[src/rtl/pipe_pkg.sv]
// rtl/pipe_pkg.sv - shared widths, field offsets and stage-update actions for pipeline stage registers
package pipe_pkg;

    // EX/MEM boundary widths
    localparam int EXMEM_CTL_W  = 5;
    localparam int EXMEM_DATA_W = 101;

    // Default stall counter width
    localparam int DEFAULT_CNT_W = 16;

    // Control field bit offsets (write-back bits low, memory bits high)
    localparam int CTL_WB_REGWRITE  = 0;
    localparam int CTL_WB_MEMTOREG  = 1;
    localparam int CTL_MEM_BRANCH   = 2;
    localparam int CTL_MEM_READ     = 3;
    localparam int CTL_MEM_WRITE    = 4;

    // Payload field offsets (LSB positions and widths)
    localparam int PAY_DEST_LSB  = 0;
    localparam int PAY_DEST_W    = 4;
    localparam int PAY_RD2_LSB   = 4;
    localparam int PAY_RD2_W     = 32;
    localparam int PAY_ALU_LSB   = 36;
    localparam int PAY_ALU_W     = 32;
    localparam int PAY_ZERO_BIT  = 68;
    localparam int PAY_ADDER_LSB = 69;
    localparam int PAY_ADDER_W   = 32;

    // What the main entry does at the next active edge
    typedef enum logic [1:0] {
        MAIN_HOLD      = 2'd0,
        MAIN_LOAD_IN   = 2'd1,
        MAIN_LOAD_SKID = 2'd2,
        MAIN_CLEAR     = 2'd3
    } main_act_e;

endpackage

[src/rtl/pipe_entry_reg.sv]
// rtl/pipe_entry_reg.sv - one valid+ctl+data storage entry with load and clear enables
module pipe_entry_reg
    import pipe_pkg::*;
#(
    parameter int CTL_W  = EXMEM_CTL_W,
    parameter int DATA_W = EXMEM_DATA_W
) (
    input  logic              clk,
    input  logic              rst,
    input  logic              i_load,
    input  logic              i_clear,
    input  logic [CTL_W-1:0]  i_ctl,
    input  logic [DATA_W-1:0] i_data,
    output logic              o_valid,
    output logic [CTL_W-1:0]  o_ctl,
    output logic [DATA_W-1:0] o_data
);

    logic              r_valid;
    logic [CTL_W-1:0]  r_ctl;
    logic [DATA_W-1:0] r_data;

    // Clear drops the entry and zeroes its control but keeps the data; load captures a new entry
    always_ff @(posedge clk or posedge rst) begin
        if (rst) begin
            r_valid <= 1'b0;
            r_ctl   <= '0;
            r_data  <= '0;
        end else if (i_clear) begin
            r_valid <= 1'b0;
            r_ctl   <= '0;
        end else if (i_load) begin
            r_valid <= 1'b1;
            r_ctl   <= i_ctl;
            r_data  <= i_data;
        end
    end

    assign o_valid = r_valid;
    assign o_ctl   = r_ctl;
    assign o_data  = r_data;

endmodule

[src/rtl/exmem_stage_reg.sv]
// rtl/exmem_stage_reg.sv - handshaked pipeline stage register with skid entry, freeze, flush and stall counter
module exmem_stage_reg
    import pipe_pkg::*;
#(
    parameter int CTL_W    = EXMEM_CTL_W,
    parameter int DATA_W   = EXMEM_DATA_W,
    parameter int CNT_W    = DEFAULT_CNT_W,
    parameter int NEG_EDGE = 1
) (
    input  logic              clk,
    input  logic              rst,
    input  logic              hit,
    input  logic              flush,
    input  logic              in_valid,
    output logic              in_ready,
    input  logic [CTL_W-1:0]  in_ctl,
    input  logic [DATA_W-1:0] in_data,
    output logic              out_valid,
    input  logic              out_ready,
    output logic [CTL_W-1:0]  out_ctl,
    output logic [DATA_W-1:0] out_data,
    output logic [CNT_W-1:0]  stall_cnt
);

    logic              w_clk;
    logic              w_main_valid;
    logic [CTL_W-1:0]  w_main_ctl;
    logic [DATA_W-1:0] w_main_data;
    logic              w_skid_valid;
    logic [CTL_W-1:0]  w_skid_ctl;
    logic [DATA_W-1:0] w_skid_data;
    logic              w_acc;
    logic              w_deq;
    main_act_e         w_main_act;
    logic              w_main_load;
    logic              w_main_clear;
    logic [CTL_W-1:0]  w_main_ctl_in;
    logic [DATA_W-1:0] w_main_data_in;
    logic              w_skid_load;
    logic              w_skid_clear;
    logic [CNT_W-1:0]  r_stall_cnt;

    // The whole stage runs on one edge; falling edge matches the legacy pipeline registers
    generate
        if (NEG_EDGE != 0) begin : g_neg_edge
            assign w_clk = ~clk;
        end else begin : g_pos_edge
            assign w_clk = clk;
        end
    endgenerate

    // Handshake: no acceptance while the skid is occupied, frozen, flushing or in reset
    assign in_ready  = !rst && !w_skid_valid && hit && !flush;
    assign out_valid = w_main_valid && hit;
    assign out_ctl   = w_main_valid ? w_main_ctl : '0;
    assign out_data  = w_main_data;
    assign w_acc     = in_valid && in_ready;
    assign w_deq     = out_valid && out_ready;

    // Priority decision per edge: flush, then freeze (no change), then FIFO movement
    always_comb begin
        w_main_act   = MAIN_HOLD;
        w_skid_load  = 1'b0;
        w_skid_clear = 1'b0;
        if (flush) begin
            w_main_act   = MAIN_CLEAR;
            w_skid_clear = 1'b1;
        end else if (hit) begin
            if (!w_main_valid) begin
                if (w_acc) w_main_act = MAIN_LOAD_IN;
            end else if (w_deq) begin
                if (w_skid_valid) begin
                    w_main_act   = MAIN_LOAD_SKID;
                    w_skid_clear = 1'b1;
                end else if (w_acc) begin
                    w_main_act = MAIN_LOAD_IN;
                end else begin
                    w_main_act = MAIN_CLEAR;
                end
            end else if (w_acc) begin
                w_skid_load = 1'b1;
            end
        end
    end

    assign w_main_load    = (w_main_act == MAIN_LOAD_IN) || (w_main_act == MAIN_LOAD_SKID);
    assign w_main_clear   = (w_main_act == MAIN_CLEAR);
    assign w_main_ctl_in  = (w_main_act == MAIN_LOAD_SKID) ? w_skid_ctl  : in_ctl;
    assign w_main_data_in = (w_main_act == MAIN_LOAD_SKID) ? w_skid_data : in_data;

    pipe_entry_reg #(
        .CTL_W  (CTL_W),
        .DATA_W (DATA_W)
    ) u_main (
        .clk     (w_clk),
        .rst     (rst),
        .i_load  (w_main_load),
        .i_clear (w_main_clear),
        .i_ctl   (w_main_ctl_in),
        .i_data  (w_main_data_in),
        .o_valid (w_main_valid),
        .o_ctl   (w_main_ctl),
        .o_data  (w_main_data)
    );

    pipe_entry_reg #(
        .CTL_W  (CTL_W),
        .DATA_W (DATA_W)
    ) u_skid (
        .clk     (w_clk),
        .rst     (rst),
        .i_load  (w_skid_load),
        .i_clear (w_skid_clear),
        .i_ctl   (in_ctl),
        .i_data  (in_data),
        .o_valid (w_skid_valid),
        .o_ctl   (w_skid_ctl),
        .o_data  (w_skid_data)
    );

    // Count edges where a held entry could not leave (frozen or backpressured), saturating
    always_ff @(posedge w_clk or posedge rst) begin
        if (rst) begin
            r_stall_cnt <= '0;
        end else if (!flush && w_main_valid && (!hit || !out_ready)
                     && (r_stall_cnt != {CNT_W{1'b1}})) begin
            r_stall_cnt <= r_stall_cnt + 1'b1;
        end
    end

    assign stall_cnt = r_stall_cnt;

endmodule

[config.mk]
export PLATFORM = ihp-sg13g2
export DESIGN_NAME = exmem_stage_reg
export DESIGN_NICKNAME = d
export VERILOG_FILES = /design/src/rtl/pipe_pkg.sv /design/src/rtl/pipe_entry_reg.sv /design/src/rtl/exmem_stage_reg.sv
export SDC_FILE = /design/constraint.sdc
export NUM_CORES = 1
export LEC_CHECK = 0
export ABC_AREA = 1
export BUFFER_PORTS_ARGS = -buffer_cell sg13g2_buf_2
export CORE_MARGIN = 25
export CORE_UTILIZATION = 35
export DETAILED_ROUTE_END_ITERATION = 6
export PLACE_DENSITY_LB_ADDON = 0.3
export SYNTH_ARGS = -nofsm -noshare
export SYNTH_HDL_FRONTEND = slang
export SYNTH_SLANG_ARGS = --single-unit
[constraint.sdc]
create_clock -name vclk -period 9.1
set_input_delay 0.91 -clock vclk [all_inputs]
set_output_delay 0.91 -clock vclk [all_outputs]
set_load 0.01 [all_outputs]
# == Word level (Yosys, flattened, before mapping) ==
# Index checks and enable logic that the tools add are counted.
# word_totals
register_bits,230
output_inout_bits,124
in_bits,112
# classes
addsub,1
reduce_logical,20
bitwise,2
n_eq_ne,4
n_mux,28
# op_table
op,count
2-to-1 mux 101 bit,1
2-to-1 mux 5 bit,6
"adder 16 x 1 -> 16 bit, second input constant",1
"!= test 16 bit, second input constant",1
2-to-1 mux 1 bit,15
2-to-1 mux 2 bit,6
logical AND 1 bit,9
zero test 1 bit,5
"equality test 2 bit, second input constant",2
AND reduction 2 bit,2
nonzero test 2 bit,2
"equality test 2 x 1 -> 1 bit, second input constant",1
logical OR 1 bit,2
inverter 1 bit,2

# == Longest topological paths before layout ==
# Gate-level depths: netlist (run 1).
# depth
ltp_word,15
mapped_depth,12
ltp_nobuf,11

# == Cells and area by module ==
# A second synthesis (run 1) with hierarchy kept.
# unflattened
cells_unflattened,1162
hier_area_um2,19998.3
# modules_own_cells
mod,instances,area_per_inst_um2,cells_per_inst
pipe_entry_reg,2,8161.2,465
exmem_stage_reg,1,3676.0,232

==> run metrics, run 1 <==
status=finished, final reports clean; number of DRC violations after detailed-routing iteration 0=294; TritonRoute pass-1 iters=4; Leading power group=sequential cells; crit end category=primary output; Final setup viols=0; fin area=21400 um2; Max-cap violations=0; PortBufs=236; die width=281 um; ANT nets after route=0; crit path DAT=1.45 ns; CP bufs+invs=3; switch share=32.9%; Post-CTS Resized=0; Top Layer Used=Metal4; slowest stage delay, CP=0.15 ns; Die Height=281 um; Comb power frac=48.9%; Yosys cell types=22; Post-CTS Setup Bufs=0; initial antenna violation count=0; WS Path Type=in -> out; core footprint=52300 um2; Slowest-stage cell, CP=inv_1; RSZ-0062 raised after global routing=false; Fmax=0.423 GHz; Net Count, Synth=1281; crit start category=input port; DR WL Metal4=134 um; wire length per cell=24.0 um; hold buffers post-CTS=0; top cells by count, synth=nand2_1 (314), o21ai_1 (281), dfrbpq_1 (230); Via density=5.46; sw power=80.9 uW; top-level I/O count=236; DRT Wirelength=35900 um; num rows=60; most frequent cell after synthesis=nand2_1; synth warn=0; Tmin final=2.36 ns; final hold vios=0; Leak Pwr=2.01 uW; Tcrit/Tclk final=26.0%; Synth top area share=60.3%; worst-path cell chain=buf_2 > inv_1 > nand2_1 > nor3_1 > buf_2; # DRC=0; Worst Hold Margin=2.03 ns; share of cells above drive strength 1=16.7%; Avg Cell Area, Syn=16.0 um2; Tot GR Track Use=5.65%; Synth area leaders=dfrbpq_1 (60%), o21ai_1 (14%), nand2_1 (12%); Worst Tran Pin Value=0.309 ns; number of cells on the critical path=5; Initial Util=35.8%; Cells after Synth=1169; Worst EP required=8.19 ns; footprint of the multi-input gates=6070 um2; Cell Area, Synth=18700 um2; hold path depth=3; comb pwr=120 uW; via count=8167; seq pwr=124 uW; CP Capture Point=in_ready; routability cong.=0.553; register pins left without a clock=230; dpl hpwl=31900 um; Main synth FF type=dfrbpq_1; DR WL Metal3=17200 um; most used cell, CP=buf_2; endpoints left unconstrained=352; FF+latch count, synth=230; sequential power share=50.4%; Setup crit start=rst; register area=11300 um2; Synth-to-Final Area Change=14.4%; vias in the first global route=8656; nets=1610; Crit path max-delay family=buffers and inverters; first-pass GRT wire length=56000 um; Seq/Total Area, Yosys=60.3%; FILL cells=3320; n_diodes=0; P_int=163 uW; worst min path class=in -> out; Rel. slew slack=87.7%; cell taking the most area after synthesis=dfrbpq_1; setup TNS=0 ns; Cell Pwr Density=11.5 nW/um2; maximum vdd drop=0.139 mV; Die ar.=79000 um2; critical-path maximum fanout=6; GRT Residual Overflow=0; largest net degree at the start of global routing=9; tap cells=0; max-fanout violation count=0; dpl cell area=21400 um2; Final Max Slew Viols=0; wl on Metal2=18600 um
-- per-layer routing --
layer,track usage [%],up-vias
Metal5,0,-
Metal4,0,0
Metal3,10.1,26
Metal2,12.7,3573
Metal1,-,4568
-- worst min path at each step --
stage	start	endpoint	slack (ns)
3_3_place_gp	flush	in_ready	2.02
3_5_place_dp	flush	in_ready	2.03
2_1_floorplan	flush	in_ready	1.86
4_1_cts	flush	in_ready	2.03
6_report	flush	in_ready	2.03
5_1_grt	hit	out_valid	2.05
-- state kept, by name, indices dropped and copies added, names as in the netlist --
signal	cells
u_main.o_ctl	5
u_skid.o_data	101
u_skid.o_ctl	5
u_main.o_data	101
u_main.o_valid	1
u_skid.o_valid	1
stall_cnt	16
-- per-stage QoR --
stage | power (uW) | cells | util [%] | setup WS (ns)
global route | 263 | 1496 | 41.0 | 6.63
floorplan | 243 | 1169 | - | 3.42
CTS | 247 | 1496 | 41.0 | 6.69
global placement | 245 | 1496 | 41.0 | 6.71
finish | 246 | 1496 | 41.0 | 6.74
detailed placement | 246 | 1496 | 41.0 | 6.69
-- power by group through the flow --
stage | clock [uW] | combinational, uW | sequential (uW)
after floorplan | 0 | 63.1 | 180
after detailed placement | 0 | 122 | 124
after global routing | 0 | 137 | 126
after global placement | 0 | 121 | 124
after CTS | 0 | 123 | 124
-- area by class of cell --
class,instances,area share [%]
Timing Repair Buffer,402,15.6
Inverter,131,3.33
Sequential cell,230,52.7
Multi-Input combinational cell,733,28.4
-- cells by family after synthesis --
| logic type | share of synthesized area [%] |
|---|---|
| AO/OA/AOI/OAI | 15.9 |
| XOR/XNOR | 0.311 |
| buffers and inverters | 7.26 |
| flip-flops | 60.3 |
| AND/OR/NAND/NOR | 16.3 |
-- layout by cell type, fill, tap and decap left out --
cell / count
inv_1: 131
xnor2_1: 2
nor2_1: 47
a21oi_1: 40
dfrbpq_1: 230
buf_2: 236
nand3_1: 16
buf_1: 166
nand2_2: 11
o21ai_1: 281
nor2b_1: 4
nand4_1: 2
a22oi_1: 5
or2_1: 1
nor3_2: 3
nor4_1: 1
nor3_1: 4
xor2_1: 2
nand2_1: 314
No activity file was read; power rests on OpenSTA's default activity.
==> run 2, diff against run 1 <==
- ABC_AREA: 1 -> 0
- clock period: 9.1 -> 2.5 ns (I/O delays scaled with it)
==> run metrics, run 2 <==
status=finished, final reports clean; Post-Route Utilization=40.4%; setup TNS=0 ns; sw power=211 uW; register pins left without a clock=230; top cells by count, synth=mux2_1 (313), dfrbpq_1 (230), buf_2 (17); comb pwr=365 uW; Leading power group=sequential cells; final worst setup slack=1.59 ns; PortBufs=236; WS Path Type=in -> out; ANT nets after route=0; crit path DAT=0.66 ns; Post-CTS Setup Bufs=0; n_diodes=0; first-pass GRT wire length=51200 um; switch share=26.5%; P_int=583 uW; seq pwr=430 uW; Cells after Synth=689; worst-path cell chain=buf_2 > nor2b_1 > and2_1 > buf_2; Final Non-Filler Cells=1001; maximum vdd drop=0.712 mV; CP bufs+invs=2; routability cong.=0.535; Tcrit/Tclk final=36.5%; Worst Tran Pin Value=0.695 ns; via count=6065; Main synth FF type=dfrbpq_1; Via density=6.06; Seq/Total Area, Yosys=61.2%; cell taking the most area after synthesis=dfrbpq_1; Synth area leaders=dfrbpq_1 (61%), mux2_1 (31%), buf_2 (0.84%); vias in the first global route=6993; final hold vios=0; share of cells above drive strength 1=23.9%; Fmax=1.10 GHz; max-fanout violation count=0; number of DRC violations after detailed-routing iteration 0=196; tap cells=0; most common cell after layout, fill and taps aside=mux2_1; initial antenna violation count=0; sequential power share=54.0%; Synth-to-Final Area Change=13.7%; dpl cells=1001; Max-cap violations=0; die width=279 um; crit end category=primary output; Setup crit start=hit; nets=1115; GRT Residual Overflow=0; Final Max Slew Viols=0; most frequent cell after synthesis=mux2_1; Final setup viols=0; hold buffers post-CTS=0; core footprint=51800 um2; post-placement setup slack=1.58 ns; Leak Pwr=2.05 uW; min-delay src=hit; wire length per cell=34.6 um; dpl hpwl=30000 um; most frequent cells in the layout=mux2_1 (313), buf_2 (236), dfrbpq_1 (230); Die Height=279 um; slowest stage delay, CP=0.14 ns; largest net degree at the start of global routing=9; Worst Hold Margin=0.726 ns; endpoints left unconstrained=352; Cell Pwr Density=38.0 nW/um2; Worst EP required=2.25 ns; Crit path max-delay family=simple AND/OR/NAND/NOR gates; Slowest-stage cell, CP=nor2b_1; TritonRoute pass-1 iters=4; synth warn=0; Die ar.=78100 um2; most used cell, CP=buf_2; worst min path class=in -> out; Yosys cell types=28; # DRC=0; RSZ-0062 raised after global routing=false; FF+latch count, synth=230; crit start category=input port; WHS Endpoint=out_valid; top-level I/O count=236; Tot GR Track Use=5.56%; critical-path maximum fanout=4; Synth top area share=61.2%; Cell Area, Synth=18400 um2; hold path depth=3; Comb power frac=45.8%; Net Count, Synth=801; num rows=60; Rel. slew slack=72.3%; DRT Wirelength=34700 um; Post-CTS Resized=0; Avg Cell Area, Syn=26.7 um2; Initial Util=35.5%; Tmin final=0.913 ns
run 2: per-layer routing:
metal   part of all wire, %  vias to the layer above  wire length (um)  track usage [%]
Metal5                    0                        -                 0                0
Metal4                 0.42                        0               144           0.0776
Metal3                   45                       14             15500             9.06
Metal2                   55                     2769             19000             13.5
Metal1                    -                     3282                 -                -
run 2: worst max path at each step:
stage / to / slack (ns) / depth (start not counted)
floorplan: in_ready / 1.75 / 2
global placement: in_ready / 1.58 / 4
detailed placement: in_ready / 1.58 / 4
global route: in_ready / 1.54 / 4
finish: in_ready / 1.59 / 4
CTS: in_ready / 1.58 / 4
run 2: layout make-up:
type,instances,area [um2]
repair buffers,353,2990
flip-flops and latches,230,11300
fillers,3081,30900
inverters,10,54.4
multi-input cells,408,6630
run 2: kinds of logic (layout without fill, tap and decap cells):
group | count (synthesis) | count (layout) | share of synthesized area [%]
AOI/OAI and AO/OA | 24 | 24 | 1.55
and+or+nand+nor | 68 | 68 | 3.40
DFF | 230 | 230 | 61.2
xor gates and xnor gates | 3 | 3 | 0.236
buffers and inverters | 51 | 363 | 2.79
muxes | 313 | 313 | 30.8
run 2: per-stage QoR:
stage               power (uW)  cell area [um2]
finish                     796            20900
global route               842            20900
CTS                        803            20900
detailed placement         802            20900
global placement           798            20900
floorplan                  820            18400
run 2: power by group through the flow:
stage / combinational, uW / clock [uW] / sequential, uW
2_1_floorplan: 186 / 0 / 633
3_3_place_gp: 368 / 0 / 430
3_5_place_dp: 372 / 0 / 430
4_1_cts: 372 / 0 / 431
5_1_grt: 405 / 0 / 437
